<file path="src/rtl/ring_tdm_link_scheduler.sv">
// Fixed-schedule TDM arbiter sharing one ring link between two security domains.
// Slot ownership follows a traffic-independent counter so neither domain can modulate the other's timing.
module ring_tdm_link_scheduler #(
    parameter int p_msg_nbits    = 8,
    parameter int p_slot_cycles  = 4,
    parameter int p_guard_cycles = 1
) (
    input  logic                   clk,
    input  logic                   reset,
    input  logic                   en,
    input  logic                   in0_val,
    output logic                   in0_rdy,
    input  logic [p_msg_nbits-1:0] in0_msg,
    input  logic                   in1_val,
    output logic                   in1_rdy,
    input  logic [p_msg_nbits-1:0] in1_msg,
    output logic                   out_val,
    input  logic                   out_rdy,
    output logic [p_msg_nbits-1:0] out_msg,
    output logic                   out_domain,
    output logic                   guard,
    output logic [15:0]            xfer_cnt0,
    output logic [15:0]            xfer_cnt1
);

    localparam int c_cnt_max   = (p_slot_cycles > p_guard_cycles) ? p_slot_cycles : p_guard_cycles;
    localparam int c_cnt_nbits = $clog2((c_cnt_max > 2) ? c_cnt_max : 2);
    localparam logic [c_cnt_nbits-1:0] c_slot_ld  = c_cnt_nbits'(p_slot_cycles - 1);
    localparam logic [c_cnt_nbits-1:0] c_guard_ld =
        c_cnt_nbits'((p_guard_cycles > 0) ? (p_guard_cycles - 1) : 0);

    // Bit 1 of the encoding is the owning domain, so out_domain is a plain wire.
    typedef enum logic [1:0] {
        SLOT0  = 2'd0,
        GUARD0 = 2'd1,
        SLOT1  = 2'd2,
        GUARD1 = 2'd3
    } state_t;

    state_t                 r_state;
    state_t                 w_state_nxt;
    logic [c_cnt_nbits-1:0] r_cnt;
    logic [c_cnt_nbits-1:0] w_cnt_nxt;
    logic [15:0]            r_xfer_cnt0;
    logic [15:0]            r_xfer_cnt1;
    logic                   w_fire0;
    logic                   w_fire1;

    always_ff @(posedge clk or negedge reset) begin
        if (!reset) begin
            r_state <= SLOT0;
            r_cnt   <= c_slot_ld;
        end else begin
            r_state <= w_state_nxt;
            r_cnt   <= w_cnt_nxt;
        end
    end

    always_comb begin
        w_state_nxt = r_state;
        w_cnt_nxt   = r_cnt;
        if (en) begin
            if (r_cnt != '0) begin
                w_cnt_nxt = r_cnt - 1'b1;
            end else begin
                case (r_state)
                    SLOT0: begin
                        if (p_guard_cycles == 0) begin
                            w_state_nxt = SLOT1;
                            w_cnt_nxt   = c_slot_ld;
                        end else begin
                            w_state_nxt = GUARD0;
                            w_cnt_nxt   = c_guard_ld;
                        end
                    end
                    GUARD0: begin
                        w_state_nxt = SLOT1;
                        w_cnt_nxt   = c_slot_ld;
                    end
                    SLOT1: begin
                        if (p_guard_cycles == 0) begin
                            w_state_nxt = SLOT0;
                            w_cnt_nxt   = c_slot_ld;
                        end else begin
                            w_state_nxt = GUARD1;
                            w_cnt_nxt   = c_guard_ld;
                        end
                    end
                    default: begin
                        w_state_nxt = SLOT0;
                        w_cnt_nxt   = c_slot_ld;
                    end
                endcase
            end
        end
    end

    // Grant path: only the slot owner ever sees rdy; guards and en=0 block everything.
    always_comb begin
        out_val = 1'b0;
        out_msg = '0;
        in0_rdy = 1'b0;
        in1_rdy = 1'b0;
        case (r_state)
            SLOT0: begin
                out_msg = in0_msg;
                out_val = en & in0_val;
                in0_rdy = en & out_rdy;
            end
            SLOT1: begin
                out_msg = in1_msg;
                out_val = en & in1_val;
                in1_rdy = en & out_rdy;
            end
            default: begin
                out_val = 1'b0;
            end
        endcase
    end

    assign out_domain = r_state[1];
    assign guard      = (r_state == GUARD0) || (r_state == GUARD1);
    assign w_fire0    = en & (r_state == SLOT0) & in0_val & out_rdy;
    assign w_fire1    = en & (r_state == SLOT1) & in1_val & out_rdy;

    always_ff @(posedge clk or negedge reset) begin
        if (!reset) begin
            r_xfer_cnt0 <= '0;
            r_xfer_cnt1 <= '0;
        end else begin
            if (w_fire0) r_xfer_cnt0 <= r_xfer_cnt0 + 16'd1;
            if (w_fire1) r_xfer_cnt1 <= r_xfer_cnt1 + 16'd1;
        end
    end

    assign xfer_cnt0 = r_xfer_cnt0;
    assign xfer_cnt1 = r_xfer_cnt1;

endmodule
</file>
<file path="config.mk">
export PLATFORM = asap7
export DESIGN_NAME = ring_tdm_link_scheduler
export DESIGN_NICKNAME = d
export VERILOG_FILES = /design/src/rtl/ring_tdm_link_scheduler.sv
export SDC_FILE = /design/constraint.sdc
export NUM_CORES = 1
export LEC_CHECK = 0
export BUFFER_PORTS_ARGS = -buffer_cell BUFx2_ASAP7_75t_R
export CAP_MARGIN = 30
export CORE_MARGIN = 1
export CORE_UTILIZATION = 45
export CORNER = TC
export CTS_CLUSTER_DIAMETER = 15
export DETAILED_ROUTE_END_ITERATION = 12
export GPL_ROUTABILITY_DRIVEN = 0
export PLACE_DENSITY = 0.77
export SYNTH_ARGS = -nofsm -noshare
export SYNTH_HDL_FRONTEND = slang
export SYNTH_SLANG_ARGS = --single-unit
</file>
<file path="constraint.sdc">
# times in ps, capacitances in fF
create_clock -name clk -period 320 [get_ports clk]
set_input_delay 64 -clock clk [delete_from_list [all_inputs] [get_ports clk]]
set_output_delay 64 -clock clk [all_outputs]
set_load 2 [all_outputs]
</file>
<file path="asap7_excerpts/config.mk">
# Excerpt of asap7/config.mk
# The design's config.mk overrides what is set with ?=.
export DONT_USE_CELLS          = *x1p*_ASAP7* *xp*_ASAP7*
export DONT_USE_CELLS          += SDF* ICG*
export PLACE_DENSITY ?= 0.60
export MIN_ROUTING_LAYER       ?= M2
export MIN_CLK_ROUTING_LAYER   ?= M4
export MAX_ROUTING_LAYER       ?= M7
</file>
<file path="asap7_excerpts/tech.lef">
# Excerpt of asap7/lef/asap7_tech_1x_201209.lef
LAYER M1
  TYPE ROUTING ;
  DIRECTION VERTICAL ;
  PITCH 0.036 ;
  WIDTH 0.018 ;
END M1
LAYER M2
  TYPE ROUTING ;
  DIRECTION HORIZONTAL ;
  WIDTH 0.018 ;
  PITCH 0.045 0.036 ;
END M2
LAYER M3
  TYPE ROUTING ;
  DIRECTION VERTICAL ;
  PITCH 0.036 ;
  WIDTH 0.018 ;
END M3
LAYER M4
  TYPE ROUTING ;
  DIRECTION HORIZONTAL ;
  PITCH 0.048 ;
  WIDTH 0.024 ;
END M4
LAYER M5
  TYPE ROUTING ;
  DIRECTION VERTICAL ;
  PITCH 0.048 ;
  WIDTH 0.024 ;
END M5
LAYER M6
  TYPE ROUTING ;
  DIRECTION HORIZONTAL ;
  PITCH 0.064 ;
  WIDTH 0.032 ;
END M6
LAYER M7
  TYPE ROUTING ;
  DIRECTION VERTICAL ;
  PITCH 0.064 ;
  WIDTH 0.032 ;
  TYPE ROUTING ;
  DIRECTION VERTICAL ;
END M7
# Excerpt of asap7/lef/asap7sc7p5t_28_R_1x_220121a.lef
SITE asap7sc7p5t
  CLASS CORE ;
  SIZE 0.054 BY 0.270 ;
END asap7sc7p5t
</file>
<file path="asap7_excerpts/setRC.tcl">
# Excerpt of asap7/setRC.tcl
# Resistance in kohm and capacitance in fF, per um of wire. Final timing uses extracted values instead.
set_layer_rc -layer M2 -resistance 4.62311E-02 -capacitance 1.84542E-01
set_layer_rc -layer M3 -resistance 3.63251E-02 -capacitance 1.53955E-01
set_layer_rc -layer M4 -resistance 2.03083E-02 -capacitance 1.89434E-01
set_layer_rc -layer M5 -resistance 1.93005E-02 -capacitance 1.71593E-01
set_layer_rc -layer M6 -resistance 1.18619E-02 -capacitance 1.76146E-01
set_layer_rc -layer M7 -resistance 1.25311E-02 -capacitance 1.47030E-01
set_wire_rc -signal -resistance 3.23151E-02 -capacitance 1.73323E-01
set_wire_rc -clock -resistance 5.13971E-02 -capacitance 1.44549E-01
</file>
<file path="asap7_excerpts/cells.lib">
/* Parts of the Liberty data used for synthesis and timing (excerpt, values as in the source). It
   holds, for a selection of cell families, the type with the most instances after synthesis (run
   1). Some cells of the worst setup path after synthesis (run 1) are included. Delay tables are
   given for some arcs of that path, cut to the rows and columns near its slews and loads. Where
   several tables fit an arc's edges, the slowest sets its delay; tables that set no delay on this
   path are left out. Further tables are examples, with their first few index points only. Units and
   nominal conditions, the same in each file, are given once. Other cells, attributes and tables are
   omitted. */
/* asap7/lib/NLDM/asap7sc7p5t_INVBUF_RVT_TT_nldm_220122.lib.gz */
library (asap7sc7p5t_INVBUF_RVT_TT_nldm_211120) {
  delay_model : table_lookup;
  capacitive_load_unit (1,ff);
  leakage_power_unit : "1pW";
  time_unit : "1ps";
  voltage_unit : "1V";
  nom_temperature : 25;
  nom_voltage : 0.7;
  operating_conditions (PVT_0P7V_25C) {
    process : 1;
    temperature : 25;
    voltage : 0.7;
  }
  lu_table_template (delay_template_7x7_x1) {
    variable_1 : input_net_transition;
    variable_2 : total_output_net_capacitance;
  }
  cell (BUFx6f_ASAP7_75t_R) {
    area : 0.1458;
    pin (Y) {
      direction : output;
      function : "A";
      timing () {
        related_pin : "A";
        timing_sense : positive_unate;
        timing_type : combinational;
        cell_fall (delay_template_7x7_x1) {
          index_1 ("20, 40");
          index_2 ("5.76, 11.52, 23.04");
          values ( \
            "23.4789, 27.2467, 33.9522", \
            "29.6023, 33.501, 40.2615" \
          );
        }
      }
    }
    pin (A) {
      direction : input;
      capacitance : 1.20287;
      rise_capacitance : 1.20169;
      fall_capacitance : 1.20287;
    }
  }
  cell (INVx1_ASAP7_75t_R) {
    area : 0.04374;
    leakage_power () {
      value : 51.1588;
    }
    pin (Y) {
      direction : output;
      function : "!A";
    }
    pin (A) {
      direction : input;
      capacitance : 0.619928;
      rise_capacitance : 0.619928;
      fall_capacitance : 0.619647;
    }
  }
}
/* asap7/lib/NLDM/asap7sc7p5t_SEQ_RVT_TT_nldm_220123.lib */
library (asap7sc7p5t_SEQ_RVT_TT_nldm_220123) {
  lu_table_template (delay_template_7x7) {
    variable_1 : input_net_transition;
    variable_2 : total_output_net_capacitance;
  }
  power_lut_template (passive_power_template_7x1) {
    variable_1 : input_transition_time;
  }
  cell (DFFASRHQNx1_ASAP7_75t_R) {
    area : 0.37908;
    leakage_power () {
      value : 288.555;
    }
    pin (QN) {
      direction : output;
      function : "IQN";
      timing () {
        related_pin : "CLK";
        timing_sense : non_unate;
        timing_type : rising_edge;
        cell_fall (delay_template_7x7) {
          index_1 ("5, 10");
          index_2 ("0.72, 1.44, 2.88");
          values ( \
            "52.3163, 58.133, 67.2161", \
            "54.0278, 59.8579, 68.9454" \
          );
        }
      }
    }
    pin (CLK) {
      direction : input;
      capacitance : 0.462899;
      rise_capacitance : 0.462899;
      fall_capacitance : 0.461096;
      internal_power () {
        when : "(!D * !RESETN * !SETN * !QN)";
        rise_power (passive_power_template_7x1) {
          index_1 ("5, 10");
          values ( \
            "0.267014, 0.264108" \
          );
        }
      }
    }
    pin (D) {
      direction : input;
      capacitance : 0.561679;
      rise_capacitance : 0.561679;
      fall_capacitance : 0.558755;
    }
    pin (RESETN) {
      direction : input;
      capacitance : 0.73979;
      rise_capacitance : 0.73979;
      fall_capacitance : 0.737324;
    }
    pin (SETN) {
      direction : input;
      capacitance : 1.07945;
      rise_capacitance : 1.07724;
      fall_capacitance : 1.07945;
    }
    ff (IQN,IQNN) {
      clear : "!SETN";
      clocked_on : "CLK";
      next_state : "!D";
      preset : "!RESETN";
    }
  }
}
/* asap7/lib/NLDM/asap7sc7p5t_SIMPLE_RVT_TT_nldm_211120.lib.gz */
library (asap7sc7p5t_SIMPLE_RVT_TT_nldm_211120) {
  lu_table_template (delay_template_7x7_x1) {
    variable_1 : input_net_transition;
    variable_2 : total_output_net_capacitance;
  }
  cell (OR2x4_ASAP7_75t_R) {
    area : 0.11664;
    pin (Y) {
      direction : output;
      function : "(A) + (B)";
      timing () {
        related_pin : "B";
        timing_sense : positive_unate;
        timing_type : combinational;
        cell_fall (delay_template_7x7_x1) {
          index_1 ("10, 20, 40");
          index_2 ("2.88, 5.76");
          values ( \
            "33.5652, 37.616", \
            "36.6373, 40.6862", \
            "43.3626, 47.377" \
          );
        }
      }
    }
    pin (A) {
      direction : input;
      capacitance : 0.505422;
      rise_capacitance : 0.493213;
      fall_capacitance : 0.505422;
    }
    pin (B) {
      direction : input;
      capacitance : 0.519953;
      rise_capacitance : 0.519953;
      fall_capacitance : 0.519737;
    }
  }
  cell (OR5x1_ASAP7_75t_R) {
    area : 0.11664;
    pin (Y) {
      direction : output;
      function : "(A) + (B) + (C) + (D) + (E)";
      timing () {
        related_pin : "D";
        timing_sense : positive_unate;
        timing_type : combinational;
        cell_fall (delay_template_7x7_x1) {
          index_1 ("10, 20");
          index_2 ("1.44, 2.88, 5.76");
          values ( \
            "50.3696, 57.6235, 69.4994", \
            "52.3726, 59.6515, 71.5095" \
          );
        }
      }
      timing () {
        related_pin : "E";
        timing_sense : positive_unate;
        timing_type : combinational;
        cell_fall (delay_template_7x7_x1) {
          index_1 ("10, 20, 40");
          index_2 ("1.44, 2.88");
          values ( \
            "51.051, 58.3369", \
            "52.9409, 60.2208", \
            "56.1852, 63.4548" \
          );
        }
      }
    }
    pin (A) {
      direction : input;
      capacitance : 0.516661;
      rise_capacitance : 0.516661;
      fall_capacitance : 0.515297;
    }
    pin (B) {
      direction : input;
      capacitance : 0.469667;
      rise_capacitance : 0.458156;
      fall_capacitance : 0.469667;
    }
    pin (C) {
      direction : input;
      capacitance : 0.468006;
      rise_capacitance : 0.456165;
      fall_capacitance : 0.468006;
    }
    pin (D) {
      direction : input;
      capacitance : 0.468636;
      rise_capacitance : 0.457041;
      fall_capacitance : 0.468636;
    }
    pin (E) {
      direction : input;
      capacitance : 0.505944;
      rise_capacitance : 0.493509;
      fall_capacitance : 0.505944;
    }
  }
  cell (XNOR2x1_ASAP7_75t_R) {
    area : 0.17496;
    pin (Y) {
      direction : output;
      function : "(A * B) + (!A * !B)";
      timing () {
        related_pin : "B";
        timing_sense : negative_unate;
        timing_type : combinational;
        when : "!A";
        cell_rise (delay_template_7x7_x1) {
          index_1 ("20, 40");
          index_2 ("0.72, 1.44");
          values ( \
            "13.9732, 17.0987", \
            "17.5456, 21.2578" \
          );
        }
      }
    }
    pin (A) {
      direction : input;
      capacitance : 1.51956;
      rise_capacitance : 1.48636;
      fall_capacitance : 1.51956;
    }
    pin (B) {
      direction : input;
      capacitance : 1.51635;
      rise_capacitance : 1.50544;
      fall_capacitance : 1.51635;
    }
  }
  cell (XNOR2x2_ASAP7_75t_R) {
    area : 0.16038;
    leakage_power () {
      value : 236.537;
    }
    pin (Y) {
      direction : output;
      function : "(A * B) + (!A * !B)";
    }
    pin (A) {
      direction : input;
      capacitance : 0.972655;
      rise_capacitance : 0.968393;
      fall_capacitance : 0.972655;
    }
    pin (B) {
      direction : input;
      capacitance : 0.940348;
      rise_capacitance : 0.940348;
      fall_capacitance : 0.83577;
    }
  }
}
</file>
# Cells and area after synthesis (run 1), for the excerpt's cell types
# synth_cell_usage
cell_type	count	total_area_um2
DFFASRHQNx1	36	13.647
INVx1	36	1.575
XNOR2x2	27	4.330
XNOR2x1	4	0.700
OR5x1	3	0.350
BUFx6f	2	0.292
OR2x4	1	0.117
other types (18)	83	8.194
all cells	192	29.204

# Worst setup path after synthesis (run 1), arc by arc
# No wires, ideal clock.
# synth_path_start
kind	reg2reg
launch_clock_arrival_ps	0.0
# synth_arcs
cell_type	pins	edge_in_out	input_slew_ps	fanout	load_cap_fF	arc_delay_ps	out_arrival_ps
DFFASRHQNx1	CLK->QN	rise->fall	0.0	3	2.11	60.6	60.6
OR2x4	B->Y	fall->fall	32.6	2	1.03	38.3	98.9
OR5x1	D->Y	fall->fall	12.1	2	1.71	52.1	151.1
BUFx6f	A->Y	fall->fall	23.7	10	6.67	25.2	176.3
OR5x1	E->Y	fall->fall	12.6	1	1.52	51.9	228.2
XNOR2x1	B->Y	fall->rise	22.4	1	0.56	13.7	241.9
# synth_path_end
arrival_ps	241.9
required_ps	293.5
path_slack_ps	51.6

==> summary by stage, run 1 <==
GRT
Global routing consumed, over all layers together, under 10% of the routing resources. The first global-routing pass estimated 814 um of wire. The via count of the first global-routing pass is 1867. Entering global routing, the biggest net connects 37 pins. Summed over all layers, the global routing overflow is 0.

Clock network
The number of buffers inserted for hold repair after clock tree synthesis is 0. The cell sitting at the root of the clock tree is a BUFx2_ASAP7_75t_R. The clock transition time at the flip-flop clock pins of the worst setup and hold paths is between 30 and 40 ps. Counting the buffers created by CTS gives 5. TritonCTS built the clock tree. The maximum number of buffers from clock root to sink is 2. The number of H-tree levels is 2. The clock drives 36 sinks.

At the later pin of the worst-skew pair, clock insertion delay measures ~51 ps.

Routing
The M4 wirelength from detailed routing is around 80 um. Dividing the detail-routed wire length by the instance count gives around 1.4 um. The wire length on M3 is 220 um.

Using the TritonRoute via totals, the vias-per-cell ratio works out to 5.30. Wires add up to just under 500 um. The violation count after the first detailed-route iteration is 46.

For this block, wires on M2 add up to 166 um. The first-pass detailed-route iteration total is 3. After detailed routing, the number of remaining DRC violations is 0. The routed layout has 1896 vias.

Once detail routing completed, the nets flagged for antenna violations numbered 0.

STA
The worst slew margin relative to its limit is approximately half. The worst-case clock skew is 4.54 ps. Of the available clock period, the critical path in the final layout requires roughly 94%. The slew of the pin with the lowest slew margin is roughly 160 ps.

The worst hold slack is slightly below 30 ps. Timing would allow up to 3.31 GHz. The sum of negative setup slack is 0 ps. Setup repair after global routing left no endpoint under its margin.

The final count of hold timing violations is 0. The total of endpoints with negative setup slack in the final report is 0. The max-slew violation count is 0.

The final critical path time including I/O delays and setup is roughly 300 ps.

Setup path
At the worst endpoint, the required time is 256 ps. Traced cell by cell, the critical path runs through BUFx6f > INVx2 > AO21x1 > AND3x1 > BUFx2. The cell class contributing the biggest share of worst-path delay is flip-flops. The critical path contains buffers and inverters numbering 3 combined.

The worst reg-to-reg path cell count is 6. The worst register-to-register path ends at xfer_cnt0[13]. The standard cell with the maximum stage delay on the critical path is DFFASRHQNx1_ASAP7_75t_R. The worst setup path is captured at a primary output.

The category of the critical setup timing path is reg2out. The beginning of the worst register-to-register path is r_state[1]. The setup slack of the most critical reg-to-reg path is 25 ps. The arrival time at the worst endpoint is ~240 ps. The largest incremental delay on the critical path is approximately 70 ps.

STA classifies the critical path startpoint as a register. Along the worst path, the maximum fanout reaches 11.

Finish
The final core area utilization is 60.5%. The post-route netlist has 46.0% of its cells at a drive strength greater than 1. The commonest non-fill, non-tap cell in the layout is BUFx2_ASAP7_75t_R.

The count of non-filler cells in the finished layout is 358. The number of antenna diodes in the final layout is 0. The design area is 37.8 sq um. The area growth from synthesis to layout is 29.6%. The final net count is 321. Leaving out fill and tap cells, the most frequent cells in the layout are BUFx2_ASAP7_75t_R, DFFASRHQNx1_ASAP7_75t_R, TIEHIx1_ASAP7_75t_R.

Die
For this configuration, the core starts out at a cell density of roughly 47%. The die outline area is 101 sq um. After floorplanning, the core was sized to cover approximately 63 sq um. The I/O pin count is 67. From left edge to right edge, the die measures just over 10 um. The vertical die dimension is 10.1 um.

The floorplan has 29 rows.

Yosys
The number of instances in the synthesized netlist is 192. The synthesized design devotes to its leading area cell type 46.7% of total area. The number of distinct library cells after synthesis is 25. By area the synthesized netlist is led by DFFASRHQNx1_ASAP7_75t_R, XNOR2x2_ASAP7_75t_R, AND2x2_ASAP7_75t_R, INVx1_ASAP7_75t_R, AO21x1_ASAP7_75t_R. The summed instance area of the synthesized netlist is just under 30 sq um. The cell type contributing the most total cell area after synthesis is DFFASRHQNx1_ASAP7_75t_R.

The prevailing post-synth register cell is DFFASRHQNx1_ASAP7_75t_R. After synthesis, the share of flip-flops with an asynchronous set or reset is between 90% and 100%. The total number of yosys warnings is 1. The flop and latch count out of synthesis is 36. In this run the mean area of a mapped cell was 0.152 sq um. After synthesis, flip-flops and latches occupy 46.7% of the total area.

Pwr
The power per unit of standard cell area is around 12000 nW/um^2. The worst IR drop on VDD is between 0.003 and 0.004 V. For this design the static power due to leakage is 29.6 nW.

Placed design
Including well taps, the total number of placed cells is 348. Detailed placement ended at an HPWL of 398 um. In this run the cell area measured after placement is 36.9 sq um. Port buffering added 66 buffers.

Worst hold path
The worst hold path begins at en. The class of the tightest hold or removal check is in2reg. The hold path endpoint is r_cnt[0]. The worst hold path stage count is 2.

Status
The run finished with clean final reports.

Run
Across the run, the number of max-cap violations was 0.
[timing repair]
action | in CTS | in global routing
gates resized for setup | 1 | 0
setup buffers | 2 | 0
setup endpoints to repair | 10 | 0
[synth_stat cells, types with 2 or more instances]
library cell	instances
OR5x1_ASAP7_75t_R	3
INVx1_ASAP7_75t_R	36
OR3x1_ASAP7_75t_R	7
BUFx2_ASAP7_75t_R	4
OR2x2_ASAP7_75t_R	3
AO21x1_ASAP7_75t_R	11
OAI21x1_ASAP7_75t_R	2
AND2x2_ASAP7_75t_R	21
AOI21x1_ASAP7_75t_R	2
OR4x2_ASAP7_75t_R	3
AND4x1_ASAP7_75t_R	3
XNOR2x1_ASAP7_75t_R	4
AND5x2_ASAP7_75t_R	2
NOR2x1_ASAP7_75t_R	11
OR4x1_ASAP7_75t_R	2
XNOR2x2_ASAP7_75t_R	27
BUFx6f_ASAP7_75t_R	2
DFFASRHQNx1_ASAP7_75t_R	36
AND3x1_ASAP7_75t_R	7
[through the flow]
step	power, W	worst slack, ps
floorplan	0.000332	51.6
finish	0.000473	18.1
detailed placement	0.000397	21.5
CTS	0.000477	16.9
global route	0.000492	8.22
global placement	0.000395	23.0
[area by class of cell]
cell class | count | area, sq um
Sequential cell | 36 | 13.6
Multi-Input combinational cell | 113 | 13.4
Fill cell | 353 | 24.7
Tap cell | 58 | 1.69
Timing Repair Buffer | 71 | 5.31
Tie cell | 36 | 1.57
Inverter | 36 | 1.59
Clock buffer | 8 | 0.685
[kinds of logic after synthesis]
logic type | count (synthesis) | share of synthesized area (%)
AOI/OAI and AO/OA | 15 | 4.89
xor gates and xnor gates | 31 | 17.2
buffers and inverters | 42 | 7.39
DFF | 36 | 46.7
other | 1 | 0.150
and+or+nand+nor | 67 | 23.6
[power by group]
group | total [W] | internal [W] | switching, W
Combinational | 0.000225 | 0.000120 | 0.000105
Clock | 0.0000731 | 0.0000324 | 0.0000407
Sequential | 0.000174 | 0.000146 | 0.0000286
Total | 0.000473 | 0.000298 | 0.000174
[sequential cells by signal, summed over array words and instances, names as in the netlist]
name and flops:
xfer_cnt0 16, xfer_cnt1 16, r_cnt 2, r_state 2
[metal layers]
metal  GRT usage [%]  share of wire [%]  vias to the layer above
M1                 -                  -                      766
M2              11.9                 34                      994
M3              11.6                 45                      109
M4              5.06                 16                       27
M5              2.98                4.7                        0
M6                 0                  0                        0
M7                 0                  0                        -
[worst max-delay path by stage]
stage / from / end / slack [ps] / cells after the start
global placement: en / xfer_cnt1[15] / 23 / 5
global route: r_state[1] / out_val / 8 / 5
floorplan: xfer_cnt1[1] / xfer_cnt1[10] / 52 / 5
detailed placement: en / xfer_cnt1[15] / 22 / 5
CTS: r_state[1] / out_val / 17 / 5
finish: r_state[1] / out_val / 18 / 5
Power figures use the tool's default switching activity.
==> inputs of run 2 (changes only) <==
--- a/config.mk
+++ b/config.mk
@@ -5,6 +5,7 @@
 export SDC_FILE = /design/constraint.sdc
 export NUM_CORES = 1
 export LEC_CHECK = 0
+export ABC_AREA = 1
 export BUFFER_PORTS_ARGS = -buffer_cell BUFx2_ASAP7_75t_R
 export CAP_MARGIN = 30
 export CORE_MARGIN = 1
@@ -13,7 +14,7 @@
 export CTS_CLUSTER_DIAMETER = 15
 export DETAILED_ROUTE_END_ITERATION = 12
 export GPL_ROUTABILITY_DRIVEN = 0
-export PLACE_DENSITY = 0.77
+export PLACE_DENSITY = 0.75
 export SYNTH_ARGS = -nofsm -noshare
 export SYNTH_HDL_FRONTEND = slang
 export SYNTH_SLANG_ARGS = --single-unit
==> run 2 against run 1 <==
  * Non-clock buffer count grew 1
  * Sequential power grew 4%
  * Maximum frequency shrank 2.4%
  * Hold slack lost 10 ps
  * Count of clock-buffer cells in the layout is the same
  * Routed wire length grew 20%
  * Clock power grew 32%
  * Critical path type unchanged
  * Largest cell class is now multi-input gates
  * Largest power group unchanged
==> summary by stage, run 2 <==
Die
The core footprint is 72.3 sq um (+16%). The die outline area is 114 sq um (+13%). The initial standard-cell utilization of the core is 46.9% (+0.25 points). The horizontal extent of the die is 10.7 um (+6.2%).

The vertical die dimension is 10.7 um (+6.2%). The number of rows created at floorplan is 31 (+6.9%). The I/O pin count is 67 (unchanged).

Routing
The detail-routed net length per standard cell is 1.44 um (+5.1%). The ratio of routed vias to standard cells is 5.54 (+4.6%). The total length of routed wires is 591 um (+20%). The residual DRC count is 0 (unchanged). The routed via count was 2272 (+20%). The remaining number of nets flagged by the antenna check after routing is 0 (unchanged).

The violation count after the first detailed-route iteration was 53 (+15%). The first-pass detailed-route iteration total came to 2 (-1).

Yosys
The flop and latch count out of synthesis is 36 (unchanged). The number of distinct library cells after synthesis is 23 (-8.0%). The number of instances in the synthesized netlist is 235 (+22%). Among all cell types in the netlist, the one instantiated most often is INVx1_ASAP7_75t_R. The share of synthesized registers carrying an async set or reset is 100% (unchanged). The total number of yosys warnings is 1 (unchanged).

The prevailing post-synth register cell is DFFASRHQNx1_ASAP7_75t_R. After synthesis, the most frequently instantiated cells are INVx1_ASAP7_75t_R, NOR2x1_ASAP7_75t_R, DFFASRHQNx1_ASAP7_75t_R, NAND2x1_ASAP7_75t_R, XOR2x2_ASAP7_75t_R. The summed instance area of the synthesized netlist is 33.9 sq um (+16%). The average instance area after synthesis is 0.144 sq um (-5.1%). The area fraction of the dominant cell type after synthesis is 40.2% (-6.5 points). The sequential cell area fraction in the yosys report is 40.2% (-6.5 points). By area the synthesized netlist is led by DFFASRHQNx1_ASAP7_75t_R, NOR2x1_ASAP7_75t_R, XOR2x2_ASAP7_75t_R, NAND3x1_ASAP7_75t_R, NAND2x1_ASAP7_75t_R. Summed over all instances, the cell type with the most area after synthesis is DFFASRHQNx1_ASAP7_75t_R.

GRT
The maximum number of pins on one net before global-route repair is 22 (-41%). The overall overflow remaining after global route came to 0 (unchanged). The via count of the first global-routing pass is 2287 (+22%). The global-route usage over all layers is 6.72% (+0.38 points). The wire length of the first global-routing pass was 998 um (+23%).

Worst hold path
In this run the worst hold path is classified as in2async.

Finish
The filler cell count was 414 (+17%). The library cells used most frequently in the layout, excluding fill and tap cells, are BUFx2_ASAP7_75t_R, INVx1_ASAP7_75t_R, NOR2x1_ASAP7_75t_R. The area growth from synthesis to layout is 27.8%. Leaving out fill and tap cells, the most frequent cell in the layout is BUFx2_ASAP7_75t_R. The final net count came to 369 (+15%). The fraction of final layout cells with drive strength greater than 1 came to 34.8% (-11 points). The multi-input logic area is 17.9 sq um (+34%). The final antenna diode count is 0 (unchanged). The total area of sequential cells is 13.6 sq um (unchanged).

Setup path
The data required time at the worst endpoint is 256 ps (about the same). Walking the worst path, the cells encountered are NAND2x2 > INVx2 > AO21x1 > OA211x2 > BUFx2. The highest fanout seen on the critical path is 9 (-2). The worst setup path is launched from a register. The largest incremental delay on the critical path is 74 ps (+4 ps). The cell class contributing the biggest share of worst-path delay is flip-flops. The worst setup path is of the reg2out kind. The number of buffer and inverter instances along the worst setup path came to 2 (-1). The arrival time at the worst endpoint came to 245 ps (+7 ps). The worst setup path is captured at a primary output. The largest individual stage delay along the critical path comes from the cell DFFASRHQNx1_ASAP7_75t_R.

Clock network
The clock latency on the worst-skew pair is 52 ps (about the same). The clock transition time at the flip-flop clock pins of the worst setup and hold paths is 34 ps (+3 ps). TritonCTS built the clock tree.

The maximum number of buffers from clock root to sink came to 2 (unchanged). The total clock buffers created by CTS came to 5 (unchanged). The number of sinks driven by the clock tree is 36 (unchanged). The number of H-tree levels is 2 (unchanged). CTS placed an instance of BUFx2_ASAP7_75t_R at the clock tree root.

Pwr
The overall power after layout is 0.000517 W (+9.2%). The worst IR drop on VDD is 0.00322 V (-1.6%). The total leakage power is 33.6 nW (+14%). The power per unit of standard cell area was 11900 nW/um^2 (-4.6%).

STA
The worst slew margin relative to its limit is 69.3% (+19 points). The worst hold slack is 19.0 ps (-10.0 ps). The max-slew violation count is 0 (unchanged). The final count of hold timing violations is 0 (unchanged).

The worst-case clock skew is 5.12 ps (+0.587 ps). The final critical path time including I/O delays and setup came to 309 ps (+7.40 ps). The highest clock rate is 3.23 GHz (-2.4%). The period utilization is 96.7% (+2.3 points).

The sum of negative setup slack is 0 ps (unchanged). Setup repair after global routing left no endpoint under its margin. The total of endpoints with negative setup slack in the final report is 0 (unchanged). The slew of the pin with the lowest slew margin is 98.3 ps (-59.5 ps).

Placed design
The detailed-placement wirelength estimate is 495 um (+24%). The count of input and output buffers is 66 (unchanged).

Status
The run finished with clean final reports.

Run
The number of maximum-capacitance violations is 0 (unchanged).
[run 2: worst paths after layout]
path                             from             to  slack [ps]  depth (start not counted)
max reg2reg                r_state[0]   xfer_cnt1[9]          50                          7
min                             reset  xfer_cnt1[14]          19                          1
min in group clk                   en       r_cnt[0]          24                          2
min reg2reg                  r_cnt[0]       r_cnt[0]          56                          1
max                        r_state[0]        out_val          11                          5
max in group asynchronous       reset  xfer_cnt0[15]         223                          2
[run 2: metrics by stage]
step	util [%]	area (sq um)	setup slack [ps]	instances
final	59.9	43.3	10.7	410
after global routing	59.9	43.3	1.15	410
after CTS	59.7	43.2	5.75	408
after detailed placement	58.1	42.0	46.9	399
after global placement	58.1	42.0	50.8	399
after floorplan	-	35.5	51.0	270
[run 2: logic make-up (layout without fill, tap and decap cells)]
group	Yosys count	in the layout	synth area share, %
simple gates	103	103	33.2
buf+inv	48	126	6.96
flops	36	36	40.2
xor+xnor	24	24	11.5
compound gates	23	23	7.95
other cells	1	36	0.129
[run 2: cell type report]
cell class	count	share of cell area (%)
clock buffers	8	2.19
inverters	46	4.84
multi-input cells	150	41.4
flip-flops and latches	36	31.5
well taps	62	4.17
tie cells	36	3.63
repair buffers	72	12.3
[run 2: power breakdown]
group          internal (W)  leakage, nW   total, W  switching [W]
combinational      0.000104         25.6   0.000240       0.000136
clock             0.0000524         1.19  0.0000964      0.0000440
sequential         0.000154         6.77   0.000181      0.0000267
total              0.000310         33.6   0.000517       0.000206
[run 2: what timing repair did]
action / 4_1_cts / 5_1_grt
hold endpoints to repair: 0 / 0
endpoints found under the setup margin: 9 / 8
hold buffers: 0 / 0
setup buffers: 1 / 2
pin swaps: 1 / 1
gates resized for setup: 2 / 1
[run 2: routing by layer]
metal,vias up,wire (um),GRT usage [%]
M4,52,53,2.78
M3,129,288,13.7
M6,0,0,0
M7,-,0,0
M2,1200,202,13.7
M5,0,45,2.74
M1,891,-,-
==> inputs of run 3 (changes only) <==
--- a/config.mk
+++ b/config.mk
@@ -5,16 +5,16 @@
 export SDC_FILE = /design/constraint.sdc
 export NUM_CORES = 1
 export LEC_CHECK = 0
-export ABC_AREA = 1
+export ABC_AREA = 0
 export BUFFER_PORTS_ARGS = -buffer_cell BUFx2_ASAP7_75t_R
 export CAP_MARGIN = 30
 export CORE_MARGIN = 1
-export CORE_UTILIZATION = 45
+export CORE_UTILIZATION = 53
 export CORNER = TC
 export CTS_CLUSTER_DIAMETER = 15
 export DETAILED_ROUTE_END_ITERATION = 12
 export GPL_ROUTABILITY_DRIVEN = 0
-export PLACE_DENSITY = 0.75
+export PLACE_DENSITY = 0.87
 export SYNTH_ARGS = -nofsm -noshare
 export SYNTH_HDL_FRONTEND = slang
 export SYNTH_SLANG_ARGS = --single-unit
==> run 3 against run 2 <==
  * Hold slack better by 12 ps
  * Critical path type unchanged
  * Largest power group unchanged
  * Maximum frequency rose by 0.23%
  * Routed wire length shrank 17%
==> summary by stage, run 3 (synthesized netlist as in run 1, its figures left out) <==
Die
The core footprint is 53.5 sq um (-26%). The I/O pin count came to 67 (unchanged). The die outline area is 88.8 sq um (-22%). The horizontal extent of the die is 9.42 um (-12%). The initial standard-cell utilization of the core came to 54.5% (+7.6 points). The number of rows created at floorplan was 27 (-13%). The vertical die dimension is 9.42 um (-12%).

Routing
The first-pass detailed-route iteration total was 2 (unchanged). The residual DRC count is 0 (unchanged). The remaining number of nets flagged by the antenna check after routing came to 0 (unchanged). The detail-routed net length per standard cell came to 1.38 um (-4.2%). The ratio of routed vias to standard cells is 5.54 (about the same). The routed via count was 1967 (-13%).

The total length of routed wires is 490 um (-17%). The violation count after the first detailed-route iteration is 34 (-36%).

STA
The sum of negative setup slack is 0 ps (unchanged). The final critical path time including I/O delays and setup is 309 ps (-0.712 ps). Setup repair after global routing left no endpoint under its margin. The final count of hold timing violations is 0 (unchanged). The max-slew violation count is 0 (unchanged).

The worst slew margin relative to its limit is 49.3% (-20 points). The slew of the pin with the lowest slew margin is 162 ps (+63.9 ps). The worst-case clock skew came to 4.91 ps (-0.216 ps). The period utilization is 96.4% (-0.22 points). The highest clock rate is 3.24 GHz (+0.23%).

The total of endpoints with negative setup slack in the final report came to 0 (unchanged).

Finish
The final net count is 322 (-13%). The total area of sequential cells came to 13.6 sq um (unchanged). The count of non-filler cells in the finished layout came to 355 (-13%). The commonest non-fill, non-tap cell in the layout is BUFx2_ASAP7_75t_R. The filler cell count came to 288 (-30%). The top cell types in the final layout, fill and taps aside, are BUFx2_ASAP7_75t_R, DFFASRHQNx1_ASAP7_75t_R, TIEHIx1_ASAP7_75t_R. The multi-input logic area is 13.4 sq um (-26%). The area growth from synthesis to layout is 29.5%. The fraction of final layout cells with drive strength greater than 1 was 46.2% (+11 points).

The final antenna diode count is 0 (unchanged).

Pwr
The power share of the sequential group was 36.5% (+1.6 points). The fraction of power consumed by the clock network is 15.2% (-3.5 points). The total leakage power is 29.7 nW (-12%). The share of total power consumed by net switching is 36.9% (-3.0 points).

The worst IR drop on VDD is 0.00252 V (-22%). The internal power summed over all cells came to 0.000301 W (-3.1%). The net switching power of the design is 0.000176 W (-15%). The power per unit of standard cell area is 12600 nW/um^2 (+5.7%). The portion of total power attributed to combinational logic came to 48.4% (+2.0 points).

GRT
The via count of the first global-routing pass is 1911 (-16%). The global-route usage over all layers is 7.25% (+0.53 points). The overall overflow remaining after global route was 0 (unchanged).

The wire length of the first global-routing pass is 817 um (-18%). The maximum number of pins on one net before global-route repair is 37 (+68%).

Setup path
The arrival time at the worst endpoint is 245 ps (about the same). The category of the worst setup path capture point is a primary output. The worst reg-to-reg path cell count was 4 (-3). The destination of the worst register-to-register timing path is xfer_cnt1[15]. The beginning of the worst register-to-register path is xfer_cnt1[2].

The worst setup path is of the reg2out kind. In this run the worst setup path begins at r_state[1]. The type of origin of the critical path is a register. The data required time at the worst endpoint was 256 ps (about the same). In this run the worst setup path terminates at out_msg[3].

The highest fanout seen on the critical path is 7 (-2). The setup slack of the most critical reg-to-reg path is 23 ps (-27 ps).

Placed design
The number of cells in the design after placement is 343 (-14%). The detailed-placement wirelength estimate is 397 um (-20%). The count of input and output buffers is 66 (unchanged).

Clock network
The number of sinks driven by the clock tree is 36 (unchanged). The clock transition time at the flip-flop clock pins of the worst setup and hold paths came to 31 ps (-3 ps). The maximum number of buffers from clock root to sink is 2 (unchanged). The total clock buffers created by CTS was 5 (unchanged).

The number of H-tree levels was 2 (unchanged). The clock latency on the worst-skew pair came to 51 ps (about the same). TritonCTS built the clock tree. The root cell of the clock tree is BUFx2_ASAP7_75t_R.

Worst hold path
The path class of the tightest hold or removal check is in2reg.

Status
The run finished with clean final reports.

Run
The number of maximum-capacitance violations was 0 (unchanged).
## run 3: how the worst min path moves through the flow
stage	start	end	slack [ps]	cells past startpoint
floorplan	reset	r_cnt[0]	37	0
global placement	r_cnt[0]	r_cnt[0]	61	1
detailed placement	r_cnt[0]	r_cnt[0]	63	1
CTS	en	r_cnt[0]	29	2
global route	en	r_cnt[0]	26	2
finish	en	r_cnt[0]	31	2
## run 3: per-stage QoR
step                      worst slack (ps)  total power [W]  util [%]  cell area [sq um]  hold slack (ps)
final                                 11.4         0.000476      70.6               37.8             30.8
after detailed placement              20.4         0.000394      68.6               36.7             63.4
after global placement                23.3         0.000392      68.6               36.7             61.5
after global routing                  1.51         0.000496      70.6               37.8             26.5
after CTS                             5.41         0.000474      70.4               37.7             29.1
after floorplan                       51.6         0.000332         -               30.7             37.3
## run 3: layer usage
layer | vias to the layer above | share of wire, % | track usage (%) | wire, um
M1 | 768 | - | - | -
M4 | 29 | 19 | 5.92 | 93
M2 | 1021 | 31 | 13.0 | 151
M5 | 0 | 4.1 | 3.16 | 20
M6 | 0 | 0 | 0 | 0
M3 | 149 | 46 | 13.7 | 225
M7 | - | 0 | 0 | 0
## run 3: layout make-up
class	count	share of cell area, %
sequential	36	36.1
multi-input combinational	113	35.3
timing repair buffer	72	14.3
inverter	36	4.20
tap	54	4.16
tie	36	4.16
clock buffer	8	1.81
## run 3: power by group through the flow
stage	clock network, W	registers, W	logic, W
2_1_floorplan	0	0.000177	0.000155
3_3_place_gp	0	0.000182	0.000210
3_5_place_dp	0	0.000183	0.000212
4_1_cts	0.0000734	0.000174	0.000227
5_1_grt	0.0000787	0.000176	0.000242
6_report	0.0000722	0.000174	0.000231
## run 3: repair_timing
item | in CTS | in global routing
pin swaps | 0 | 0
gates resized for setup | 1 | 2
setup endpoints to repair | 10 | 4
setup buffers | 3 | 1
hold buffers | 0 | 0
## run 3: critical path: stages, from the launching register on
cell and delay [ps]:
DFFASRHQNx1_ASAP7_75t_R 60, BUFx3_ASAP7_75t_R 28, BUFx6f_ASAP7_75t_R 22, AND2x2_ASAP7_75t_R 20, AO21x1_ASAP7_75t_R 21, AND2x2_ASAP7_75t_R 19
BUFx2_ASAP7_75t_R 21
